--- config.mk ---
export PLATFORM = asap7
export DESIGN_NAME = bus_trace_monitor
export DESIGN_NICKNAME = d
export VERILOG_FILES = /design/src/rtl/bus_trace_monitor.sv
export SDC_FILE = /design/constraint.sdc
export NUM_CORES = 1
export LEC_CHECK = 0
export BUFFER_PORTS_ARGS = -buffer_cell BUFx4_ASAP7_75t_R
export CORE_MARGIN = 3
export CORE_UTILIZATION = 62
export CORNER = TC
export CTS_BUF_LIST = BUFx4_ASAP7_75t_R BUFx8_ASAP7_75t_R
export CTS_CLUSTER_DIAMETER = 5
export DETAILED_ROUTE_END_ITERATION = 10
export GPL_ROUTABILITY_DRIVEN = 0
export PLACE_DENSITY_LB_ADDON = 0.05
export SLEW_MARGIN = 10
export SYNTH_ARGS = -nofsm -noshare
export SYNTH_HDL_FRONTEND = slang
export SYNTH_SLANG_ARGS = --single-unit
--- constraint.sdc ---
# times in ps, capacitances in fF
create_clock -name clk -period 430 [get_ports clk]
set_input_delay 43 -clock clk [delete_from_list [all_inputs] [get_ports clk]]
set_output_delay 43 -clock clk [all_outputs]
set_load 0.5 [all_outputs]
--- src/rtl/bus_trace_monitor.sv ---
// rtl/bus_trace_monitor.sv - bus observer: halt/timeout detection and I/O-window trace FIFO

module bus_trace_fifo #(
  parameter int unsigned WIDTH = 65,
  parameter int unsigned DEPTH = 8
) (
  input  logic                     clk,
  input  logic                     resetn,
  input  logic                     push_i,
  input  logic [WIDTH-1:0]         push_data_i,
  input  logic                     pop_i,
  output logic                     valid_o,
  output logic [WIDTH-1:0]         head_o,
  output logic [$clog2(DEPTH):0]   level_o,
  output logic                     drop_o
);

  localparam int unsigned PW = $clog2(DEPTH);
  localparam int unsigned LW = PW + 1;

  logic [WIDTH-1:0] mem_q [DEPTH];
  logic [PW-1:0]    wr_ptr_q, rd_ptr_q;
  logic [LW-1:0]    level_q, level_d;
  logic             full, empty, push_ok, pop_ok;

  assign full    = (level_q == LW'(DEPTH));
  assign empty   = (level_q == '0);
  assign pop_ok  = pop_i && !empty;
  // A full FIFO still accepts a push when a pop frees the head slot in the same cycle.
  assign push_ok = push_i && (!full || pop_ok);
  assign drop_o  = push_i && !push_ok;

  always_comb begin
    level_d = level_q;
    unique case ({push_ok, pop_ok})
      2'b10:   level_d = level_q + 1'b1;
      2'b01:   level_d = level_q - 1'b1;
      default: level_d = level_q;
    endcase
  end

  always_ff @(posedge clk) begin
    if (!resetn) begin
      wr_ptr_q <= '0;
      rd_ptr_q <= '0;
      level_q  <= '0;
    end else begin
      if (push_ok) wr_ptr_q <= wr_ptr_q + 1'b1;
      if (pop_ok)  rd_ptr_q <= rd_ptr_q + 1'b1;
      level_q <= level_d;
    end
  end

  always_ff @(posedge clk) begin
    if (push_ok) mem_q[wr_ptr_q] <= push_data_i;
  end

  assign valid_o = !empty;
  assign head_o  = mem_q[rd_ptr_q];
  assign level_o = level_q;

endmodule

module bus_trace_monitor #(
  parameter int unsigned            ADDR_WIDTH = 32,
  parameter int unsigned            DATA_WIDTH = 32,
  parameter logic [ADDR_WIDTH-1:0]  HALT_ADDR  = 'hFFC,
  parameter logic [ADDR_WIDTH-1:0]  IO_MASK    = 'h800,
  parameter logic [ADDR_WIDTH-1:0]  IO_MATCH   = 'h800,
  parameter int unsigned            DEPTH      = 8,
  parameter int unsigned            TIMEOUT    = 2000
) (
  input  logic                      clk,
  input  logic                      resetn,
  input  logic [ADDR_WIDTH-1:0]     address,
  input  logic [DATA_WIDTH-1:0]     data_wr,
  input  logic [DATA_WIDTH-1:0]     data_rd,
  input  logic                      we,
  input  logic                      trace_pop,
  output logic                      trace_valid,
  output logic [ADDR_WIDTH-1:0]     trace_addr,
  output logic [DATA_WIDTH-1:0]     trace_data,
  output logic                      trace_we,
  output logic [$clog2(DEPTH):0]    trace_level,
  output logic                      overflow,
  output logic [15:0]               dropped,
  output logic                      halted,
  output logic                      timed_out,
  output logic [31:0]               cycle_count
);

  localparam int unsigned EW = ADDR_WIDTH + DATA_WIDTH + 1;
  localparam logic [31:0] TO_LAST = (TIMEOUT == 0) ? 32'd0 : 32'(TIMEOUT - 1);

  typedef enum logic [1:0] {ST_RUN, ST_HALTED, ST_TIMEOUT} state_t;

  state_t      state_q, state_d;
  logic [31:0] cycle_count_q, cycle_count_d;
  logic        overflow_q, overflow_d;
  logic [15:0] dropped_q, dropped_d;

  logic          in_run, is_halt, is_io, timeout_hit, capture, drop;
  logic [EW-1:0] entry, head;

  assign in_run      = (state_q == ST_RUN);
  assign is_halt     = (address == HALT_ADDR);
  assign is_io       = ((address & IO_MASK) == IO_MATCH);
  assign timeout_hit = (TIMEOUT != 0) && (cycle_count_q == TO_LAST);
  // The halt access itself is never traced, even when it falls in the I/O window.
  assign capture     = resetn && in_run && !is_halt && is_io;
  assign entry       = {address, (we ? data_wr : data_rd), we};

  bus_trace_fifo #(
    .WIDTH (EW),
    .DEPTH (DEPTH)
  ) u_fifo (
    .clk         (clk),
    .resetn      (resetn),
    .push_i      (capture),
    .push_data_i (entry),
    .pop_i       (trace_pop),
    .valid_o     (trace_valid),
    .head_o      (head),
    .level_o     (trace_level),
    .drop_o      (drop)
  );

  always_comb begin
    state_d = state_q;
    unique case (state_q)
      ST_RUN: begin
        if (is_halt)          state_d = ST_HALTED;
        else if (timeout_hit) state_d = ST_TIMEOUT;
      end
      ST_HALTED:  state_d = ST_HALTED;
      ST_TIMEOUT: state_d = ST_TIMEOUT;
      default:    state_d = ST_RUN;
    endcase
  end

  always_comb begin
    cycle_count_d = cycle_count_q;
    overflow_d    = overflow_q;
    dropped_d     = dropped_q;
    if (in_run && (cycle_count_q != 32'hFFFF_FFFF)) cycle_count_d = cycle_count_q + 32'd1;
    if (drop) begin
      overflow_d = 1'b1;
      if (dropped_q != 16'hFFFF) dropped_d = dropped_q + 16'd1;
    end
  end

  always_ff @(posedge clk) begin
    if (!resetn) begin
      state_q       <= ST_RUN;
      cycle_count_q <= '0;
      overflow_q    <= 1'b0;
      dropped_q     <= '0;
    end else begin
      state_q       <= state_d;
      cycle_count_q <= cycle_count_d;
      overflow_q    <= overflow_d;
      dropped_q     <= dropped_d;
    end
  end

  assign trace_addr  = head[EW-1 -: ADDR_WIDTH];
  assign trace_data  = head[DATA_WIDTH:1];
  assign trace_we    = head[0];
  assign overflow    = overflow_q;
  assign dropped     = dropped_q;
  assign halted      = (state_q == ST_HALTED);
  assign timed_out   = (state_q == ST_TIMEOUT);
  assign cycle_count = cycle_count_q;

endmodule

# Word-level counts from Yosys, hierarchy flattened
# Memory sizes are Yosys's and may differ from the RTL's. A register that Yosys moved wholly into a read port is not among the register bits.
# Cells that the tools add are included.
dict set report word_totals {
  register_bits 61
  ram_bits 520
  inputBits 100
  out_inout_bits 121
  word_cells 49
  n_memories 1
}
dict set report op_classes {
  n_addsub 6
  eq_ne 10
  muxes 9
  n_reduce_logical 16
}
# name words width read_ports rd_ports_with_merged_regs write_ports line_no
set mem_list {}
lappend mem_list {u_fifo.mem_q 8 65 1 1 1 21} ;# logic [WIDTH-1:0] mem_q [DEPTH];
# cell n
set op_table {}
lappend op_table {{$add A32 B1 Y32 const B} 1}
lappend op_table {{$eq A32 B11 Y1 const B} 1}
lappend op_table {{$eq A32 B12 Y1 const B} 1}
lappend op_table {{$mux W32} 1}
lappend op_table {{$ne A32 B32 Y1 const B} 1}
lappend op_table {{$add A16 B1 Y16 const B} 1}
lappend op_table {{$ne A16 B16 Y1 const B} 1}
lappend op_table {{$pmux W4 S2} 1}
lappend op_table {{$logic_and A1 B1 Y1} 7}
lappend op_table {{$add A3 B1 Y3 const B} 2}
lappend op_table {{$mux W3} 2}
lappend op_table {{$pmux W2 S3} 1}
lappend op_table {{$add A4 B1 Y4 const B} 1}
lappend op_table {{$eq A2 B1 Y1 const B} 2}
lappend op_table {{$eq A2 B2 Y1 const B} 2}
lappend op_table {{$eq A4 B4 Y1 const B} 1}
lappend op_table {{$logic_not A1 Y1} 4}
lappend op_table {{$logic_not A4 Y1} 1}
lappend op_table {{$mux W2} 2}
lappend op_table {{$sub A4 B1 Y4 const B} 1}
lappend op_table {{$ne A3 B1 Y1 const B} 1}
lappend op_table {{$logic_not A2 Y1} 1}
lappend op_table {{$mux W1} 2}
lappend op_table {{$reduce_and A2 Y1} 1}
lappend op_table {{2 further kinds} 2}

# Depth between registers and ports, before layout
# Gate-level depths: netlist (run 1).
dict set report logic_depth {
  word_depth 8
  depth_mapped 12
  depth_no_buf 10
}

# Modules after synthesis
# A second synthesis (run 1) with hierarchy kept.
dict set report unflattened {
  hier_cells 3174
  hier_area_um2 412.293
}
# mod n_inst cells_per_inst area_per_inst_um2 seq_area_each_um2
set modules_own_cells {}
lappend modules_own_cells {bus_trace_fifo 1 2773 365.142 155.423}
lappend modules_own_cells {bus_trace_monitor 1 401 47.152 14.872}

# Worst setup path after synthesis (run 1)
# Ideal clock, no wire load.
dict set report synth_timing {
  path_type {input to register}
  from {in address[24]}
  to {reg u_fifo.level_q[2] (netlist: u_fifo.level_o[2])}
  setup_time_ps 17.8
  t_arrival_ps 375.5
  required_time_ps 412.2
  setup_slack_ps 36.7
  stages 12
  n_path_buf 2
  path_cell_list {BUFx3 > OR4x1 > OR2x2 > OR4x2 > BUFx6f > AO21x2 > INVx1 > FAx1 > INVx1 > AND3x1 > OA21x2 > OA21x2}
}
dict set report synth_via {
  elab_chain_cells 7
  elab_cells_between_ends 9
  cone_classes {eq/ne: 3; mux: 1; reduce/logical: 5}
}
# element line_no
set synth_rtl {}
lappend synth_rtl {{start, declared} 75} ;# input logic [ADDR_WIDTH-1:0] address,
lappend synth_rtl {{$eq A32 B12 Y1 (*)} 106} ;# assign is_halt = (address == HALT_ADDR);
lappend synth_rtl {{$logic_not A1 Y1 (*)} 110} ;# assign capture = resetn && in_run && !is_halt && is_io;
lappend synth_rtl {{$logic_and A1 B1 Y1 (*) (2 in a row)} 110}
lappend synth_rtl {{$logic_and A1 B1 Y1 (*)} 30} ;# assign push_ok = push_i && (!full || pop_ok);
lappend synth_rtl {{$eq A2 B1 Y1 / $eq A2 B2 Y1 (equally long branches)} 35} ;# unique case ({push_ok, pop_ok})
lappend synth_rtl {{$pmux W4 S2 / $reduce_bool A2 Y1 (equally long branches)} -}
lappend synth_rtl {{end signal, assigned} 50} ;# level_q <= level_d;
lappend synth_rtl {{end, declared} 23} ;# logic [LW-1:0] level_q, level_d;
# Every way passes the cells marked *; elsewhere a longest branch is shown, timed or not.
# A chain may end at the register's enable or synchronous reset.

==> summary.txt, run 1 <==
Layout
  • Share of cells above drive strength 1: 41.4%
  • Area delta synth->final: 11.6%
  • Nets: 3445
  • Fillers: 3260
  • Final Non-Filler Cells: 3642
  • # diodes: 0

Logic synthesis
  • Largest cells by area after synthesis: DFFHQNx1 (42%), NAND2x1 (11%), OA21x2 (11%)
  • Mapped cell area: slightly above 400 um^2
  • Synth top area share: roughly 42%
  • Async set-reset flop share out of synthesis: 0%
  • Post-Syn Nets: 3299
  • Largest family of logic cells by synthesized area: compound AO/OA/AOI/OAI gates
  • Simple-gate share of the synthesized area: 23.5%
  • Post-synthesis compound-gate area fraction: 25.4%
  • Post-synthesis adder-cell area fraction: 0.0506%
  • Sequential share of the synthesized area: between 40% and 50%
  • Post-synthesis xor/xnor area fraction: 0.596%
  • Synth cell types: 34
  • Area leader, netlist: DFFHQNx1
  • Primary FF master, synth: DFFHQNx1
  • Yosys reg bits: 584
  • Mapped Cells: 3198
  • Warnings from Yosys: 1
  • Mean Syn Cell Area: 0.126 um^2

STA
  • Least-Margin Pin Slew: 244 ps
  • Worst Skew: 6.10 ps
  • Count of pins over their slew limit: 0
  • Final hold violation count: 0
  • Final cycle utilization of the critical path: 102%
  • RSZ-0062 raised after global routing: true
  • Rel. slew slack: 23.8%
  • Final setup viols: 9
  • Tmin final: 438 ps
  • Post-route setup slack: -7.76 ps
  • Hold_ws: 6.18 ps
  • Max Fclk: 2280 MHz

Critical path
  • Critical Path AT: 395 ps
  • Worst Reg2Reg Path Length in Cells: 7
  • CP max-delay cell: DFFHQNx3
  • CP Max Fanout: 103
  • Crit-path leading delay family: compound AO/OA/AOI/OAI gates
  • CP Buf/Inv Count: 2
  • CP cell instances: BUFx12f -> OA211x2 -> OR3x1 -> OA21x2 -> BUFx4
  • WP data required: approximately 390 ps
  • CP Launch Type: register
  • R2R setup slack: 8 ps
  • Worst path max stage delay: just over 80 ps
  • R2R Path Start: u_fifo.level_o[2]
  • Critical path class: reg -> out
  • CP endpoint kind: primary output
  • RR Endpoint: u_fifo.mem_q[2][30]

Status
  • Status: complete, but fails checks
  • Violated checks: negative setup slack

Hold path
  • Hold WC Path Type: in -> reg
  • Worst Hold Depth: 3
  • Worst hold endpoint: u_fifo.mem_q[2][41]
  • HP Start: address[8]

Place
  • HPWL Detailed: approximately 5600 um
  • Placed cells: ~3400
  • Worst slack, placed: 28.8 ps
  • Port Buffers: 220

Clock network
  • CTS tree: built
  • Clock Latency Late Sink: 91 ps
  • Root Buffer: BUFx8
  • Clock Pin Slew Worst Setup and Hold Paths: 15 ps
  • Bufs on Longest Clock Path: 3
  • H-Tree Depth: 3
  • Clock net sink count: 584
  • TritonCTS Buffers: 81

Floorplan
  • Die Height: 31.5 um
  • Rows: 93
  • Core area: 640 um^2
  • I/O Pins: 221
  • Initial Util: 63.1%
  • Die width: ~32 um
  • Die area: 993 um^2

Detailed routing
  • Routed WL per cell: ~2.6 um
  • Via/cell ratio: 7.96
  • DR vias: 28986
  • First-pass detailed-route iteration total: 4
  • Antenna viol nets, final: 0
  • DRT iter0 DRCs: around 530
  • Drt drc: 0
  • WL final: 9410 um

Job
  • Max-cap violations: 0

GRT
  • Largest net degree at the start of global routing: 108
  • Global Route Usage Sum: 10.6%
  • First-pass GRT wire length: 14000 um
  • Vias in the first global route: about 26000
  • Grt ovf: 0

Pwr
  • Cell Pwr Density: around 13000 nW/um^2
  • Leak pwr: 472 nW
  • Peak supply drop: 4290 uV
## worst max-delay path by stage
stage | startpoint | to | slack [ps] | depth (start not counted)
3_5_place_dp | address[0] | u_fifo.mem_q[3][30] | 29 | 9
3_3_place_gp | address[0] | u_fifo.level_o[2] | 30 | 11
2_1_floorplan | address[24] | u_fifo.level_o[2] | 37 | 12
4_1_cts | register | trace_data[19] | -5 | 6
6_report | register | trace_data[13] | -8 | 5
5_1_grt | register | trace_addr[11] | -4 | 6
## state kept, by name (all words and copies together) (netlist names), named ones only
signal / count
u_fifo.level_o: 4
state_q: 2
u_fifo.mem_q: 520
u_fifo.rd_ptr_q: 3
overflow: 1
dropped: 16
cycle_count: 32
u_fifo.wr_ptr_q: 3
## where the power goes
part / internal [W] / switching [W]
Sequential: 0.00210 / 0.000186
Combinational: 0.00114 / 0.000748
Clock: 0.000881 / 0.000635
Total: 0.00412 / 0.00157
## logic make-up after synthesis
family,after synthesis
AO/OA/AOI/OAI,996
XOR/XNOR,15
AND/OR/NAND/NOR,1062
buffers and inverters,540
adder cells (fa/ha/maj),1
flip-flops,584
## through the flow
| step | setup TNS [ps] | area, um^2 | total power (W) | util [%] |
|---|---|---|---|---|
| finish | -48.5 | 451 | 0.00569 | 70.4 |
| global route | -12.3 | 451 | 0.00586 | 70.4 |
| CTS | -45.3 | 446 | 0.00563 | 69.6 |
| detailed placement | 0 | 420 | 0.00413 | 65.6 |
| global placement | 0 | 420 | 0.00411 | 65.6 |
| floorplan | 0 | 404 | 0.00374 | - |
## worst register-to-register path, delay by kind of cell, from the launching register on
kind / cells / stage delay [ps]
AOI/OAI and AO/OA: 1 / 28
buffers and inverters: 1 / 34
DFF: 1 / 75
and+or+nand+nor: 5 / 269
## routing by layer
| metal | global-route usage [%] | wire length (um) | vias to the layer above |
|---|---|---|---|
| M5 | 2.59 | 307 | 0 |
| M6 | 0 | 0 | 0 |
| M4 | 2.98 | 1170 | 283 |
| M1 | - | - | 10941 |
| M3 | 20.8 | 4410 | 1921 |
| M2 | 25.3 | 3520 | 15841 |
| M7 | 0 | 0 | - |
## cells in the final DEF (no fill, tap or decap), types with 4 or more instances in the layout
cell type / instances
BUFx8: 101
INVx5: 4
AOI21x1: 4
OA211x2: 209
OAI21x1: 86
OR3x1: 96
BUFx24: 4
AND2x2: 123
BUFx3: 22
BUFx4: 236
AND5x1: 7
OR4x1: 29
BUFx12f: 12
AND4x1: 43
DFFHQNx1: 581
BUFx10: 6
NAND2x1: 506
AO21x1: 266
INVx1: 264
XNOR2x2: 13
BUFx6f: 23
OR5x1: 10
INVx3: 13
BUFx2: 38
BUFx16f: 6
OA21x2: 424
NOR2x1: 74
AND3x1: 25
INVx4: 6
INVx2: 7
BUFx4f: 5
OR2x2: 142
## cell usage after synthesis (2+ instances only)
| library cell | count |
|---|---|
| OR2x2 | 142 |
| OA211x2 | 209 |
| BUFx4f | 7 |
| OA21x2 | 424 |
| OAI21x1 | 86 |
| AND2x2 | 123 |
| BUFx3 | 43 |
| INVx1 | 267 |
| AND3x1 | 25 |
| OR3x1 | 96 |
| NOR3x1 | 3 |
| NOR2x1 | 74 |
| AOI211x1 | 2 |
| OR4x1 | 29 |
| AND4x1 | 43 |
| XNOR2x2 | 13 |
| AO21x1 | 266 |
| AND5x1 | 7 |
| OR5x1 | 10 |
| BUFx2 | 214 |
| AO21x2 | 2 |
| XOR2x2 | 2 |
| BUFx6f | 9 |
| NAND2x1 | 506 |
| AOI21x1 | 4 |
| DFFHQNx1 | 584 |
## repair_timing
item	4_1_cts	5_1_grt
cloned	1	10
hold buffers	36	2
endpoints found under the setup margin	65	72
resized for setup	17	48
setup buffers	2	6
pin swaps	0	36
endpoints found under the hold margin	244	2
## cell type report
class	instances	area (um^2)	share of cell area [%]
Tap cell	233	6.79	1.51
Clock inverter	30	2.61	0.579
Inverter	267	11.9	2.64
Clock buffer	118	19.3	4.27
Multi-Input combinational cell	2074	200	44.5
Timing Repair Buffer	336	39.3	8.72
Sequential cell	584	170	37.8
Note: power is estimated with default switching activity, not from simulation.
==> run 2, diff against run 1 <==
CORE_MARGIN = 1   (was 3)
RECOVER_POWER = 50   (was not set)
==> run 2 against run 1 <==
Against the previous run: the run still ends with negative setup slack unresolved; non-clock buffer count is 17 lower; clock power is essentially flat; final cell count fell by 0.38%; worst hold slack better by 0.16 ps.
==> summary.txt, run 2 (synthesis results as in run 1) <==
Layout
  • Post-Route Utilization: 69.2% (-1.2 points)
  • Commonest non-fill, non-tap cell in the layout: DFFHQNx1
  • # diodes: 0 (unchanged)
  • Area delta synth->final: 10.9%
  • Nets: 3428 (-0.49%)
  • Fillers: 3306 (+1.4%)
  • Share of cells above drive strength 1: 41.0% (-0.41 points)
  • Most frequent cells in the layout: DFFHQNx1 (581), NAND2x1 (506), OA21x2 (424)
  • Final Non-Filler Cells: 3628 (-0.38%)
  • Largest register by flop count: u_fifo.mem_q
  • Final Cell Area: 448 um^2 (-0.61%)
  • Max reg flops: 520 (unchanged)

Detailed routing
  • Routed WL per cell: 2.42 um (-6.4%)
  • Drt drc: 0 (unchanged)
  • WL final: 8770 um (-6.8%)
  • DRT iter0 DRCs: 529 (-0.38%)
  • DR vias: 28488 (-1.7%)
  • Via/cell ratio: 7.85 (-1.3%)
  • First-pass detailed-route iteration total: 5 (+1)
  • Antenna viol nets, final: 0 (unchanged)

GRT
  • Grt ovf: 0 (unchanged)
  • Largest net degree at the start of global routing: 138 (+28%)
  • First-pass GRT wire length: 13300 um (-5.0%)
  • Global Route Usage Sum: 13.2% (+2.6 points)
  • Vias in the first global route: 26091 (+1.1%)

Pwr
  • Flop pwr share: 40.2% (about the same)
  • Switching Share: 27.2% (-0.35 points)
  • P_int: 0.00413 W (+0.17%)
  • Cell Pwr Density: 12700 nW/um^2 (+0.30%)
  • Leak pwr: 464 nW (-1.5%)
  • Combinational cell fraction of total power: 32.9% (-0.3 points)
  • Share of power burned in the clock network: 26.8% (+0.2 points)
  • Sw Pwr: 0.00154 W (-1.6%)
  • Peak supply drop: 4350 uV (+1.5%)
  • Total Power: 0.00567 W (-0.32%)

STA
  • RSZ-0062 raised after global routing: true
  • Max Fclk: 2280 MHz (-0.16%)
  • Least-Margin Pin Slew: 228 ps (-16.4 ps)
  • Tmin final: 438 ps (+0.710 ps)
  • Final hold violation count: 0 (unchanged)
  • Post-route setup slack: -8.47 ps (-0.710 ps)
  • Final setup viols: 8 (-1)
  • Worst Skew: 6.04 ps (-0.0605 ps)
  • Count of pins over their slew limit: 0 (unchanged)
  • Final cycle utilization of the critical path: 102% (+0.17 points)
  • Rel. slew slack: 28.9% (+5.1 points)

Place
  • Worst slack, placed: 31.3 ps (+2.45 ps)
  • HPWL Detailed: 5040 um (-11%)
  • Placed cells: 3430 (-0.20%)
  • Port Buffers: 220 (unchanged)
  • DP Area: 419 um^2 (-0.27%)

Clock network
  • Root Buffer: BUFx8
  • Bufs on Longest Clock Path: 3 (unchanged)
  • CTS tree: built
  • Clock Pin Slew Worst Setup and Hold Paths: 15 ps (about the same)
  • Clock net sink count: 584 (unchanged)
  • TritonCTS Buffers: 81 (unchanged)
  • Clock Latency Late Sink: 91 ps (about the same)
  • H-Tree Depth: 3 (unchanged)

Job
  • Max-cap violations: 0 (unchanged)

Critical path
  • Critical Path AT: 395 ps (about the same)
  • Critical path class: reg -> out
  • WP data required: 387 ps (about the same)
  • CP endpoint kind: primary output
  • CP Launch Type: register
  • CP Max Fanout: 53 (-49%)

Floorplan
  • Core area: 647 um^2 (+1.1%)
  • Die width: 27.5 um (-13%)
  • I/O Pins: 221 (unchanged)
  • Rows: 94 (+1.1%)
  • Die Height: 27.5 um (-13%)
  • Die area: 757 um^2 (-24%)
  • Initial Util: 62.4% (-0.67 points)

Hold path
  • Hold WC Path Type: in -> reg

Status
  • Status: complete, but fails checks
  • Violated checks: negative setup slack
==> run 2: cell types whose count changed in the layout (fill, tap and decap cells not counted), sizes merged <==
cell / change
BUF: -15
INV: -2
==> run 2: area by class of cell <==
| class | instances | area (um^2) | share of cell area [%] |
|---|---|---|---|
| multi-input combinational | 2074 | 200 | 44.7 |
| sequential | 584 | 170 | 38.0 |
| timing repair buffer | 319 | 36.6 | 8.18 |
| clock buffer | 120 | 19.7 | 4.40 |
| inverter | 267 | 12.0 | 2.69 |
| tap | 236 | 6.88 | 1.54 |
| clock inverter | 28 | 2.16 | 0.482 |
==> run 2: layer usage <==
layer,part of all wire (%),wire length [um],GRT usage [%],vias up
M4,11,966,2.99,243
M2,38,3320,31.6,15586
M5,2.6,231,2.78,4
M3,48,4250,27.0,1746
M6,0.023,2,0,0
M7,0,0,0,-
M1,-,-,-,10909
==> run 2: power by group through the flow <==
stage | Clock [W] | Combinational [W] | Sequential (W)
floorplan | 0 | 0.00143 | 0.00232
global placement | 0 | 0.00176 | 0.00233
detailed placement | 0 | 0.00177 | 0.00233
CTS | 0.00153 | 0.00179 | 0.00229
global route | 0.00159 | 0.00195 | 0.00230
finish | 0.00152 | 0.00187 | 0.00228
==> run 2: what timing repair did <==
action,in CTS,in global routing
cloned,0,8
hold buffers,30,0
endpoints found under the hold margin,237,0
setup endpoints to repair,65,63
setup buffers,1,11
resized for setup,19,47
pin swaps,0,44
==> run 2: per-stage QoR <==
step	TNS [ps]	hold WS, ps
3_5_place_dp	0	50.5
6_report	-27.8	6.34
2_1_floorplan	0	48.9
5_1_grt	-193	0.748
4_1_cts	-15.6	0.0370
3_3_place_gp	0	49.9
==> run 2: critical path, cell delays in order, from the launching register on <==
cell	delay (ps)
DFFHQNx3	75
BUFx3	32
BUFx12f	23
OA211x2	55
OR3x1	33
OA21x2	20
BUFx4	26
==> run 2: worst paths after layout <==
check | startpoint | end | slack [ps] | depth (start not counted)
max | register | trace_addr[8] | -8 | 6
min reg2reg | u_fifo.mem_q[6][44] | u_fifo.mem_q[6][44] | 51 | 1
max reg2reg | u_fifo.level_o[2] | u_fifo.mem_q[7][35] | 12 | 7
min | address[31] | u_fifo.mem_q[6][64] | 6 | 3
==> run 3, diff against run 2 <==
REMOVE_ABC_BUFFERS = 1   (was not set)
SYNTH_HIERARCHICAL = 1   (was not set)
SYNTH_MINIMUM_KEEP_SIZE = 0   (was not set)
==> run 3 against run 2 <==
Against the previous run: the flow now finishes without violations; non-clock buffer count up 56; first-iteration DRC count decreased by 2.1%; sequential power down 5%; largest cell class unchanged; wire length rose by 0.42%; critical path depth grew 1; via count fell by 0.42%.
==> summary.txt, run 3 <==
Place
  • HPWL Detailed: 5220 um (+3.7%)
  • Port Buffers: 220 (unchanged)

Clock network
  • Clock Latency Late Sink: 90 ps (about the same)
  • H-Tree Depth: 3 (unchanged)
  • Clock Pin Slew Worst Setup and Hold Paths: 15 ps (about the same)
  • Bufs on Longest Clock Path: 3 (unchanged)
  • TritonCTS Buffers: 82 (+1.2%)
  • CTS tree: built
  • Root Buffer: BUFx8
  • Clock net sink count: 584 (unchanged)

Logic synthesis
  • Synth cell types: 39 (+15%)
  • Mapped cell area: 412 um^2 (+2.1%)
  • Post-synthesis adder-cell area fraction: 0.0495% (-0.0011 points)
  • Yosys reg bits: 584 (unchanged)
  • Post-synth top cells: DFFHQNx1 (584), NAND2x1 (470), OA21x2 (341)
  • Synth top area share: 41.3% (-0.88 points)
  • Largest cells by area after synthesis: DFFHQNx1 (41%), NAND2x1 (10%), OA21x2 (8.4%)
  • Post-synthesis compound-gate area fraction: 25.3% (-0.11 points)
  • Sequential share of the synthesized area: 41.3% (-0.88 points)
  • Area leader, netlist: DFFHQNx1
  • Warnings from Yosys: 33 (+32)
  • Largest family of logic cells by synthesized area: compound AO/OA/AOI/OAI gates
  • Mean Syn Cell Area: 0.130 um^2 (+2.9%)
  • Mapped Cells: 3174 (-0.75%)
  • Post-synthesis xor/xnor area fraction: 0.583% (-0.012 points)
  • Simple-gate share of the synthesized area: 23.2% (-0.29 points)
  • Primary FF master, synth: DFFHQNx1
  • Most frequent cell after synthesis: DFFHQNx1
  • Async set-reset flop share out of synthesis: 0% (unchanged)

Critical path
  • CP endpoint kind: primary output
  • Critical Path AT: 386 ps (-9 ps)
  • Worst Reg2Reg Path Length in Cells: 6 (-1)
  • CP Max Fanout: 26 (-51%)
  • Worst path max stage delay: 79 ps (+4 ps)
  • Critical path class: reg -> out
  • CP cell instances: BUFx6f -> CKINVDCx10 -> BUFx12f -> OA211x2 -> OR3x1 -> OA21x2 -> BUFx4
  • RR Endpoint: u_fifo/mem_q[2][26]
  • R2R Path Start: state_q[0]
  • CP Launch Type: register
  • WP data required: 387 ps (about the same)
  • CP max-delay cell: DFFHQNx3
  • R2R setup slack: 9 ps (-3 ps)
  • Worst setup path endpoint: trace_addr[1]

Layout
  • Multi-input gate area: 202 um^2 (+1.1%)
  • Max reg flops: 520 (unchanged)
  • Register area: 170 um^2 (unchanged)
  • Area delta synth->final: 10.6%
  • # diodes: 0 (unchanged)
  • Share of cells above drive strength 1: 40.1% (-0.86 points)
  • Largest register by flop count: u_fifo/mem_q
  • Nets: 3493 (+1.9%)
  • Fillers: 3469 (+4.9%)
  • Commonest non-fill, non-tap cell in the layout: DFFHQNx1
  • Most frequent cells in the layout: DFFHQNx1 (581), NAND2x1 (469), OA21x2 (341)

STA
  • Hold_ws: 7.49 ps (+1.15 ps)
  • Setup TNS after final layout: 0 ps (+27.8 ps)
  • Final setup viols: 0 (-8)
  • Worst Skew: 5.95 ps (-0.0949 ps)
  • Final cycle utilization of the critical path: 99.9% (-2.1 points)
  • Final hold violation count: 0 (unchanged)
  • RSZ-0062 raised after global routing: true
  • Tmin final: 429 ps (-9.09 ps)
  • Count of pins over their slew limit: 0 (unchanged)
  • Rel. slew slack: 27.4% (-1.5 points)
  • Max Fclk: 2330 MHz (+2.1%)
  • Least-Margin Pin Slew: 232 ps (+4.86 ps)

Detailed routing
  • DR vias: 28369 (-0.42%)
  • Drt drc: 0 (unchanged)
  • Antenna viol nets, final: 0 (unchanged)
  • First-pass detailed-route iteration total: 4 (-1)
  • WL final: 8810 um (+0.42%)
  • Via/cell ratio: 7.68 (-2.2%)
  • DRT iter0 DRCs: 518 (-2.1%)
  • Routed WL per cell: 2.39 um (-1.3%)

Job
  • Max-cap violations: 0 (unchanged)

GRT
  • Largest net degree at the start of global routing: 105 (-24%)
  • Global Route Usage Sum: 13.1% (-0.12 points)
  • Grt ovf: 0 (unchanged)
  • Vias in the first global route: 26028 (-0.24%)
  • First-pass GRT wire length: 13300 um (about the same)

Pwr
  • Share of power burned in the clock network: 25.9% (-0.9 points)
  • Peak supply drop: 4420 uV (+1.6%)
  • Flop pwr share: 37.6% (-2.6 points)
  • Switching Share: 28.4% (+1.2 points)
  • P_int: 0.00413 W (+0.12%)
  • Leak pwr: 462 nW (-0.42%)
  • Sw Pwr: 0.00164 W (+6.3%)
  • Cell Pwr Density: 12700 nW/um^2 (about the same)
  • Combinational cell fraction of total power: 36.5% (+3.6 points)

Floorplan
  • Die Height: 27.8 um (+0.98%)
  • Die area: 772 um^2 (+2.0%)
  • I/O Pins: 221 (unchanged)
  • Core area: 661 um^2 (+2.1%)
  • Rows: 95 (+1.1%)
  • Die width: 27.8 um (+0.98%)
  • Initial Util: 62.4% (about the same)

Status
  • Status: finished clean

Hold path
  • Hold WC Path Type: in -> reg
[run 3: changes by cell type after synthesis, moves of 29 or more]
cell / change
BUFx12f: +39
NAND2x1: -36
OA21x2: -83
NOR2x1: +199
BUFx2: -91
OR2x2: -68
AND4x1: -29
AO21x2: +158
AND2x2: -67
AO21x1: -59
[run 3: worst min-delay path by stage]
stage	startpoint	cells past startpoint	endpoint	slack (ps)
after floorplan	resetn	2	cycle_count[13]	43
after global routing	address[6]	3	u_fifo/mem_q[0][39]	1
after detailed placement	u_fifo/mem_q[3][36]	2	u_fifo/mem_q[3][36]	65
final	address[9]	3	u_fifo/mem_q[0][42]	7
after CTS	address[9]	3	u_fifo/mem_q[0][42]	0.7
after global placement	cycle_count[9]	1	cycle_count[9]	64
[run 3: cell families (layout without fill, tap and decap cells)]
kind of cell / after synthesis / in the layout
flops: 584 / 584
fa+ha+maj: 1 / 1
buf+inv: 509 / 790
compound gates: 1003 / 1003
xor+xnor: 15 / 15
simple gates: 1062 / 1062
[run 3: power by group through the flow]
stage | logic, W | clock network (W) | registers, W
after floorplan | 0.00124 | 0 | 0.00228
after global placement | 0.00193 | 0 | 0.00222
after detailed placement | 0.00194 | 0 | 0.00222
after CTS | 0.00200 | 0.00150 | 0.00217
after global routing | 0.00220 | 0.00156 | 0.00218
final | 0.00211 | 0.00150 | 0.00217
[run 3: timing repair]
action,CTS,global route
gates cloned,2,11
setup endpoints to repair,61,64
pin swaps,21,54
setup buffers,2,16
gates resized for setup,24,67
hold buffers,4,0
hold endpoints to repair,26,0
[run 3: cell type report]
cell class / instances / share of cell area [%]
repair buffers: 375 / 9.37
flip-flops and latches: 584 / 37.4
clock inverters: 31 / 0.544
well taps: 238 / 1.52
clock buffers: 116 / 4.15
inverters: 268 / 2.66
multi-input cells: 2081 / 44.4
[run 3: critical path: cells and delay by family (launching register included)]
kind	cells	cell delay, ps
AOI/OAI and AO/OA	2	62
buffers and inverters	4	101
DFF	1	79
and+or+nand+nor	1	29
[run 3: per-stage QoR]
stage / instance area [um^2] / total power, W / worst slack (ps) / util (%) / cells
floorplan: 385 / 0.00352 / -1529 / - / 2933
global placement: 430 / 0.00414 / -3.57 / 65.0 / 3513
detailed placement: 430 / 0.00416 / -6.51 / 65.0 / 3513
CTS: 453 / 0.00567 / -4.71 / 68.6 / 3668
global route: 456 / 0.00594 / -10.0 / 69.0 / 3693
finish: 456 / 0.00578 / 0.620 / 69.0 / 3693
[run 3: layer usage]
metal  up-vias  wire length [um]  global-route usage, %
M1       11024                 -                      -
M2       15436              3540                   31.9
M3        1680              4200                   26.4
M4         229               868                   3.08
M5           0               198                   2.40
M6           0                 0                      0
M7           -                 0                      0
